==> config.mk <==
export PLATFORM = ihp-sg13g2
export DESIGN_NAME = rect_sum_reader
export DESIGN_NICKNAME = d
export VERILOG_FILES = /design/src/rtl/rect_sum_reader.sv
export SDC_FILE = /design/constraint.sdc
export NUM_CORES = 1
export LEC_CHECK = 0
export BUFFER_PORTS_ARGS = -buffer_cell sg13g2_buf_2
export CORE_MARGIN = 20
export CORE_UTILIZATION = 60
export CTS_CLUSTER_DIAMETER = 80
export DETAILED_ROUTE_END_ITERATION = 6
export PLACE_DENSITY = 0.86
export SYNTH_ARGS = -nofsm -noshare
export SYNTH_HDL_FRONTEND = slang
export SYNTH_SLANG_ARGS = --single-unit
export TNS_END_PERCENT = 20
==> constraint.sdc <==
create_clock -name clk -period 9.05 [get_ports clk]
set_input_delay 1.3575 -clock clk [delete_from_list [all_inputs] [get_ports clk]]
set_output_delay 1.3575 -clock clk [all_outputs]
set_load 0.02 [all_outputs]
==> src/rtl/rect_sum_reader.sv <==
// rect_sum_reader: fetches 4 ii corners per Haar rectangle and accumulates weighted rectangle sums per feature
module rect_sum_reader #(
  parameter int W_II          = 18,
  parameter int WINDOW_WIDTH  = 24,
  parameter int WINDOW_HEIGHT = 24,
  parameter int W_ADDR        = 10,
  parameter int W_COORD       = 5,
  parameter int W_WEIGHT      = 3,
  parameter int W_FEAT        = W_II + W_WEIGHT + 2
) (
  input  logic                       clk,
  input  logic                       rst,
  input  logic                       rect_valid,
  output logic                       rect_ready,
  input  logic [4*W_COORD-1:0]       rect_data,
  input  logic [W_WEIGHT-1:0]        rect_weight,
  input  logic                       rect_last,
  output logic                       ii_addr_valid,
  input  logic                       ii_addr_ready,
  output logic [W_ADDR-1:0]          ii_addr_data,
  input  logic                       ii_dout_valid,
  output logic                       ii_dout_ready,
  input  logic [W_II-1:0]            ii_dout_data,
  output logic                       feature_valid,
  input  logic                       feature_ready,
  output logic [W_FEAT-1:0]          feature_data,
  output logic                       rect_err
);
  typedef enum logic [1:0] {IDLE, FETCH, ACC, OUT} state_t;
  state_t state;
  logic [W_COORD-1:0] in_x0, in_y0, in_x1, in_y1;
  logic [W_COORD-1:0] x0, y0, x1, y1, ax, ay;
  logic signed [W_WEIGHT-1:0] weight;
  logic last, bad, err_q;
  logic [2:0] issued, received;
  logic [W_II-1:0] corner [4];
  logic [W_II-1:0] rsum;
  logic signed [W_FEAT-1:0] acc, w_ext, r_ext, term;
  assign {in_y1, in_x1, in_y0, in_x0} = rect_data;
  assign bad = (in_x1 <= in_x0) || (in_y1 <= in_y0) ||
               (32'(in_x1) >= WINDOW_WIDTH) || (32'(in_y1) >= WINDOW_HEIGHT);
  assign ay = issued[1] ? y1 : y0;
  assign ax = issued[0] ? x1 : x0;
  assign ii_addr_data  = W_ADDR'(ay) * W_ADDR'(WINDOW_WIDTH) + W_ADDR'(ax);
  assign rect_ready    = rst && state == IDLE;
  assign ii_addr_valid = rst && state == FETCH && !issued[2];
  assign ii_dout_ready = rst && state == FETCH && !received[2];
  assign feature_valid = rst && state == OUT;
  assign feature_data  = acc;
  assign rect_err      = rst && err_q;
  assign rsum  = corner[3] - corner[1] - corner[2] + corner[0];
  assign w_ext = W_FEAT'(weight);
  assign r_ext = W_FEAT'(rsum);
  assign term  = w_ext * r_ext;
  // Rectangle intake, corner fetch/collect, weighted accumulation and feature hand-off
  always_ff @(posedge clk) begin
    if (!rst) begin
      state    <= IDLE;
      acc      <= '0;
      issued   <= '0;
      received <= '0;
      err_q    <= 1'b0;
    end else begin
      err_q <= 1'b0;
      case (state)
        IDLE: if (rect_valid) begin
          {x0, y0, x1, y1} <= {in_x0, in_y0, in_x1, in_y1};
          weight <= rect_weight;
          last   <= rect_last;
          err_q  <= bad;
          state  <= !bad ? FETCH : rect_last ? OUT : IDLE;
        end
        FETCH: begin
          if (ii_addr_valid && ii_addr_ready) issued <= issued + 3'd1;
          if (ii_dout_valid && ii_dout_ready) begin
            corner[received[1:0]] <= ii_dout_data;
            received <= received + 3'd1;
            if (received == 3'd3) state <= ACC;
          end
        end
        ACC: begin
          acc      <= acc + term;
          issued   <= '0;
          received <= '0;
          state    <= last ? OUT : IDLE;
        end
        OUT: if (feature_ready) begin
          acc   <= '0;
          state <= IDLE;
        end
        default: state <= IDLE;
      endcase
    end
  end
endmodule

==> run summary, run 1 <==
Worst Hold Class - register to register
max_cap viols - 0
CP max stage cell - o21ai_1
dpl hpwl - 30400 um
most frequent CP cell - xnor2_1
Synth Instances - 1506
Final Net Count - 1722
area grow syn2layout - 11.8%
synth warn - 1
die height - 226 um
final hold vios - 0
Startpoint Class - register
DRT Metal2 WL - 22500 um
register bit total from synthesis - 128
initial antenna violation count - 0
all-layer global routing usage - 0.104
first-pass GRT wire length - 64600 um
Antenna Nets Post-Route - 0
Critical Path AT - 5.67 ns
CTS Sinks - 128
Synth top area share - 0.303
r2r setup slk - 3.62 ns
wire per inst - 24.3 um
post-synthesis simple-gate area fraction - 0.225
aggregate global routing overflow - 0
IO Pins - 86
Die ar. - 0.0509 mm^2
Setup Fix Bufs, Post-CTS - 0
Worst slew margin - 0.787
status - finished with violations
Initial Utilization - 0.615
f_max - 184 MHz
H-tree depth - 5
post-CTS sizing - 0
core area - 0.0336 mm^2
RSZ-0062 raised after global routing - false
mapped cell area - 0.0207 mm^2
CTS Buf Count - 49
TritonCTS clock tree - built
gpl congestion - 0.525
Metal3 routed wirelength - 16100 um
register area - 0.00627 mm^2
fillers - 1573
commonest register cell after synthesis - dfrbpq_1
setup violators final - 0
drc violations - 0
skew final - 0.00845 ns
Port Buf Inserts - 85
layout cell share with drive strength beyond 1 - 0.0873
failing checks - max-fanout violations
Antenna Cells - 0
via/cell ratio - 6.32
worst slew pin tran - 0.533 ns
Area contributors post-synth - dfrbpq_1, xnor2_1, mux2_1, o21ai_1, nor2_1
worst-path fanout max - 8
Post-synth top cells - xnor2_1, nor2_1, buf_1
initial drt markers - 656
final worst path period share - 0.600
Multi-input gate area - 0.0130 mm^2
CTS max path bufs - 3
Compound-Gate Fraction of Synth Area - 0.160
Vias - 10566
critical path type - register to register
CTS clock-pin slew for the worst setup and hold paths - 0.02 ns
largest family of logic cells by synthesized area - simple AND/OR/NAND/NOR gates
Die W - 226 um
fin cells - 1672
WP data required - 9.30 ns
placed cells - 1623
mux cell area share after synthesis - 0.0948
vias in the first global route - 10028
number of detailed-route iterations in the first pass - 4
area leader, netlist - dfrbpq_1
row count - 48
max-slew violation count - 0
tap cells - 0
CP max stage delay - 0.34 ns
Worst-Skew Late Latency - 0.37 ns
Avg Cell Area, Syn - 13.7 um^2
max-fanout violation count - 1
sequential-to-total area share from yosys stat - 0.303
count leader, synth - xnor2_1
largest net degree at the start of global routing - 17
Worst setup EP type - register
Routed WL - 40700 um
xor/xnor cell area share of the yosys netlist - 0.152
Post-CTS Hold Buffers - 0
post-route minimum period - 5.43 ns
Root Driver - buf_8
Routed Metal4 length - 2120 um
final setup TNS - 0 ns
Netlist cell types - 33
cell type report:
cell class,instances,share of cell area
multi-input combinational,1188,0.564
sequential,128,0.271
clock buffer,49,0.0650
timing repair buffer,135,0.0490
tie,128,0.0402
inverter,44,0.0104
stage by stage:
stage,instance area (um^2),setup slack (ns),utilization,hold slack (ns)
final,23100,3.62,0.688,0.279
after global routing,23100,3.21,0.688,0.301
after CTS,23100,3.75,0.688,0.283
after detailed placement,21600,3.91,0.643,0.275
after global placement,21600,4.08,0.643,0.273
after floorplan,21600,4.76,-,0.262
routing by layer:
layer | vias up | share of wire | global-route usage
Metal5 | - | 0 | 0
Metal4 | 0 | 0.052 | 0.00189
Metal3 | 388 | 0.40 | 0.145
Metal2 | 4783 | 0.55 | 0.287
Metal1 | 5395 | - | -
registers in the layout, indices dropped and copies added, names as in the netlist:
signal / cells
received: 3
issued: 3
last: 1
state: 2
feature_data: 23
y1: 5
x1: 5
y0: 5
weight: 3
x0: 5
err_q: 1
corner: 72
path summary, 6_finish.rpt:
path,from,end,cells past startpoint
worst max-delay path,corner[1][2],feature_data[21],28
worst min-delay path,y0[2],y0[2],2
worst max register to register,corner[1][2],feature_data[21],28
worst min register to register,y0[2],y0[2],2
worst max-delay path, delay by kind of cell (launching register included):
family,cells,cell delay [ns]
buffers and inverters,1,0.23
DFF,1,0.21
AOI/OAI and AO/OA,9,1.67
and+or+nand+nor,12,1.85
xor gates and xnor gates,6,1.33
cell families (layout without fill, tap and decap cells):
group | count (synthesis) | in the layout
other | 1 | 128
multiplexers | 108 | 108
flip-flops | 128 | 128
buffers and inverters | 189 | 228
XOR/XNOR | 216 | 216
AO/OA/AOI/OAI | 325 | 325
AND/OR/NAND/NOR | 539 | 539
cell usage in the layout, fill, tap and decap left out, types with 16 or more instances in the layout:
cell type	instances
xnor2_1	179
dfrbpq_1	128
tiehi	128
a22oi_1	40
buf_1	50
or2_1	19
nor3_1	32
buf_2	85
a21o_1	34
inv_1	44
nor2b_1	39
xor2_1	37
mux2_1	108
nand2_1	120
a21oi_1	107
nor2_1	137
nand2b_1	52
buf_8	33
o21ai_1	115
nand3_1	35
nand4_1	16
and2_1	36
a221oi_1	23
buf_16	16
Power of run 1 is not shown: default switching activity piles up to over one toggle a cycle in this logic, so the estimate is an artifact.
==> run 2: changes to the inputs <==
==> constraint.sdc (replaced) <==
create_clock -name clk -period 5 [get_ports clk]
set_input_delay 0.75 -clock clk [delete_from_list [all_inputs] [get_ports clk]]
set_output_delay 0.75 -clock clk [all_outputs]
set_load 0.02 [all_outputs]
==> run summary, run 2 (synthesis results as in run 1) <==
IO Pins - 86 (unchanged)
tap cells - 0 (unchanged)
CTS Buf Count - 49 (unchanged)
Metal3 routed wirelength - 16100 um (about the same)
FF-to-FF path depth - 32 (+14%)
max reg flops - 72 (unchanged)
layout cell share with drive strength beyond 1 - 0.0945 (+0.00723)
leading cell types in the layout, fill and taps excluded - xnor2_1, nor2_1, tiehi, dfrbpq_1, nand2_1
gpl congestion - 0.516 (-1.7%)
H-tree depth - 5 (unchanged)
TritonCTS clock tree - built
DRT Metal2 WL - 22800 um (+1.5%)
first-pass GRT wire length - 65400 um (+1.2%)
Antenna Cells - 0 (unchanged)
die height - 226 um (unchanged)
CP max stage delay - 0.29 ns (-0.05 ns)
worst slew pin tran - 0.673 ns (+0.140 ns)
worst hold path depth - 2 (unchanged)
initial drt markers - 725 (+11%)
Worst slew margin - 0.732 (-0.0557)
Worst setup EP type - register
final setup margin - 0.225 ns (-3.40 ns)
Post-CTS Hold Buffers - 0 (unchanged)
Die ar. - 0.0509 mm^2 (unchanged)
vias in the first global route - 10297 (+2.7%)
max-fanout violation count - 1 (unchanged)
Worst-Skew Late Latency - 0.37 ns (about the same)
critical path depth - 32 (+14%)
most common cell after layout, fill and taps aside - xnor2_1
Buf+Inv Stages, Crit Path - 6 (+5)
CTS max path bufs - 3 (unchanged)
most frequent CP cell - xnor2_1
Root Driver - buf_8
worst-path fanout max - 6 (-2)
CP delay by family, top - compound AO/OA/AOI/OAI gates
CTS Sinks - 128 (unchanged)
Post-Place Worst Slack - 0.0664 ns (-3.84 ns)
Worst Hold Class - register to register
Port Buf Inserts - 85 (unchanged)
r2r setup slk - 0.22 ns (-3.40 ns)
drc violations - 0 (unchanged)
final setup TNS - 0 ns (unchanged)
Vias - 10929 (+3.4%)
failing checks - max-fanout violations
Routed WL - 41600 um (+2.3%)
number of detailed-route iterations in the first pass - 5 (+1)
core area - 0.0336 mm^2 (unchanged)
largest net degree at the start of global routing - 17 (unchanged)
max-slew violation count - 0 (unchanged)
via/cell ratio - 6.34 (+0.32%)
f_max - 209 MHz (+14%)
Critical Path AT - 5.02 ns (-0.65 ns)
dpl hpwl - 31300 um (+2.7%)
Die W - 226 um (unchanged)
aggregate global routing overflow - 0 (unchanged)
critical path type - register to register
skew final - 0.00900 ns (+0.000547 ns)
Final Net Count - 1774 (+3.0%)
CP max stage cell - or4_1
WP data required - 5.24 ns (-4.06 ns)
wire per inst - 24.1 um (-0.80%)
Final Util - 0.701 (+0.0132)
Initial Utilization - 0.615 (unchanged)
fin cells - 1724 (+3.1%)
all-layer global routing usage - 0.105 (+0.00111)
initial antenna violation count - 0 (unchanged)
Routed Metal4 length - 2670 um (+26%)
row count - 48 (unchanged)
CTS clock-pin slew for the worst setup and hold paths - 0.02 ns (about the same)
setup violators final - 0 (unchanged)
fillers - 1569 (-0.25%)
placed cells - 1629 (+0.37%)
final hold vios - 0 (unchanged)
final worst path period share - 0.955 (+0.355)
status - finished with violations
max_cap viols - 0 (unchanged)
post-route minimum period - 4.78 ns (-0.653 ns)
Startpoint Class - register
area grow syn2layout - 14.0%
Antenna Nets Post-Route - 0 (unchanged)
run 2: cell count changes in the layout (fill, tap and decap cells not counted), sizes merged:
cell  delta
buf     +52
run 2: tightest hold or removal path, stage by stage (launching register included):
cell and delay [ns]:
dfrbpq_1 0.18, nand2_1 0.04, o21ai_1 0.04
run 2: worst paths after layout:
check                    start          endpoint
setup / recovery  corner[1][2]  feature_data[22]
hold / removal           y0[2]             y0[2]
setup reg to reg  corner[1][2]  feature_data[22]
hold reg to reg          y0[2]             y0[2]
run 2: per-layer routing:
metal,track usage,vias to the layer above,share of wire
Metal2,0.290,5005,0.55
Metal3,0.146,431,0.39
Metal1,-,5488,-
Metal5,0,-,0.00053
Metal4,0.00232,5,0.064
run 2: what timing repair did:
action,in CTS,in global routing
resized for setup,0,9
setup endpoints to repair,1,6
setup buffers,5,41
hold endpoints to repair,0,0
pin swaps,2,35
run 2: area by class of cell:
type | count | area, um^2 | share of cell area
Clock buffer | 49 | 1500 | 0.0638
Sequential cell | 128 | 6270 | 0.266
Multi-Input combinational cell | 1188 | 13100 | 0.555
Inverter | 44 | 240 | 0.0102
Timing Repair Buffer | 187 | 1530 | 0.0651
Tie cell | 128 | 929 | 0.0394
run 2: per-stage QoR:
step           instance area, um^2  hold slack (ns)
2_1_floorplan                21600            0.262
4_1_cts                      23200            0.289
6_report                     23600            0.287
5_1_grt                      23600            0.302
3_5_place_dp                 21700            0.281
3_3_place_gp                 21700            0.273
Power of run 2 is left out for the same reason.
==> run 3: changes to the inputs <==
==> constraint.sdc (replaced) <==
create_clock -name clk -period 5 [get_ports clk]
set_input_delay 0.5 -clock clk [delete_from_list [all_inputs] [get_ports clk]]
set_output_delay 0.5 -clock clk [all_outputs]
set_load 0.02 [all_outputs]
==> run summary, run 3 (synthesis results as in run 1) <==
core area - 0.0336 mm^2 (unchanged)
Port Buf Inserts - 85 (unchanged)
skew final - 0.00965 ns (+0.000652 ns)
worst-path fanout max - 5 (-1)
Worst slew margin - 0.785 (+0.0529)
largest net degree at the start of global routing - 17 (unchanged)
area grow syn2layout - 13.1%
max-fanout violation count - 1 (unchanged)
drc violations - 0 (unchanged)
Worst-Skew Late Latency - 0.37 ns (about the same)
max-slew violation count - 0 (unchanged)
via/cell ratio - 6.31 (-0.52%)
final hold vios - 0 (unchanged)
most frequent CP cell - xnor2_1
leading cell types in the layout, fill and taps excluded - xnor2_1, nor2_1, dfrbpq_1, tiehi, nand2_1
row count - 48 (unchanged)
Buf+Inv Stages, Crit Path - 2 (-4)
initial drt markers - 694 (-4.3%)
most common cell after layout, fill and taps aside - xnor2_1
TritonCTS clock tree - built
Initial Utilization - 0.615 (unchanged)
dpl hpwl - 30000 um (-3.9%)
CP delay by family, top - compound AO/OA/AOI/OAI gates
Routed Metal4 length - 2110 um (-21%)
Antenna Nets Post-Route - 0 (unchanged)
setup violators final - 0 (unchanged)
Metal3 routed wirelength - 16200 um (+0.98%)
all-layer global routing usage - 0.105 (unchanged)
gpl congestion - 0.516 (about the same)
Startpoint Class - register
initial antenna violation count - 0 (unchanged)
post-route minimum period - 4.65 ns (-0.127 ns)
CP max stage cell - or4_1
Root Driver - buf_8
CP max stage delay - 0.28 ns (about the same)
WP data required - 5.25 ns (about the same)
CTS clock-pin slew for the worst setup and hold paths - 0.02 ns (about the same)
final setup TNS - 0 ns (unchanged)
max_cap viols - 0 (unchanged)
worst slew pin tran - 0.540 ns (-0.133 ns)
status - finished with violations
Worst Hold Class - register to register
die height - 226 um (unchanged)
Metal4 usage - 0.00258 (+0.000258)
Critical Path AT - 4.90 ns (-0.12 ns)
CTS max path bufs - 3 (unchanged)
Final Net Count - 1754 (-1.1%)
vias in the first global route - 10258 (-0.38%)
IO Pins - 86 (unchanged)
Die ar. - 0.0509 mm^2 (unchanged)
max reg flops - 72 (unchanged)
Routed WL - 41000 um (-1.5%)
DRT Metal2 WL - 22600 um (-0.97%)
aggregate global routing overflow - 0 (unchanged)
number of detailed-route iterations in the first pass - 5 (unchanged)
Vias - 10746 (-1.7%)
failing checks - max-fanout violations
critical path type - register to register
tap cells - 0 (unchanged)
wire per inst - 24.1 um (-0.30%)
Die W - 226 um (unchanged)
H-tree depth - 5 (unchanged)
first-pass GRT wire length - 65200 um (-0.24%)
Post-CTS Hold Buffers - 0 (unchanged)
final worst path period share - 0.930 (-0.0254)
Worst setup EP type - register
layout cell share with drive strength beyond 1 - 0.0921 (-0.00241)
Antenna Cells - 0 (unchanged)
Top Usage Layer GRT - Metal2
GR Metal3 Demand/Resource - 0.150 (+0.00348)
CTS Sinks - 128 (unchanged)
f_max - 215 MHz (+2.7%)
CTS Buf Count - 49 (unchanged)
grt Metal2 use - 0.285 (-0.00473)
## run 3: what timing repair did
action | in CTS | in global routing
setup buffers | 0 | 24
endpoints found under the setup margin | 0 | 6
gates resized for setup | 0 | 5
## run 3: worst register-to-register path, delay by kind of cell, from the launching register on
kind / cells / stage delay [ns]
XOR/XNOR: 9 / 1.56
flip-flops: 1 / 0.21
AO/OA/AOI/OAI: 11 / 1.66
buffers and inverters: 2 / 0.22
AND/OR/NAND/NOR: 7 / 0.88
## run 3: final timing paths
path         slack [ns]          endpoint          from  cells past startpoint
max                0.35  feature_data[21]  corner[3][3]                     29
min                0.29             y0[2]         y0[2]                      2
max reg2reg        0.35  feature_data[21]  corner[3][3]                     29
min reg2reg        0.29             y0[2]         y0[2]                      2
## run 3: final cells by class
type	count	area, um^2
Sequential cell	128	6270
Timing Repair Buffer	167	1380
Multi-Input combinational cell	1188	13100
Inverter	44	240
Clock buffer	49	1500
Tie cell	128	929
Fill cell	1568	10200
## run 3: layer usage
metal / part of all wire / up-vias
Metal5: 0.00095 / -
Metal3: 0.40 / 411
Metal1: - / 5459
Metal4: 0.051 / 5
Metal2: 0.55 / 4871
## run 3: metrics by stage
| stage | hold WS (ns) | cells | utilization | instance area, um^2 | setup slack (ns) |
|---|---|---|---|---|---|
| after floorplan | 0.262 | 1633 | - | 21600 | 0.710 |
| after global placement | 0.273 | 1631 | 0.645 | 21700 | 0.303 |
| after detailed placement | 0.279 | 1631 | 0.645 | 21700 | 0.0369 |
| after CTS | 0.288 | 1680 | 0.690 | 23200 | 0.0153 |
| after global routing | 0.287 | 1704 | 0.696 | 23400 | -0.0398 |
| final | 0.289 | 1704 | 0.696 | 23400 | 0.352 |
Power of run 3 is left out for the same reason.
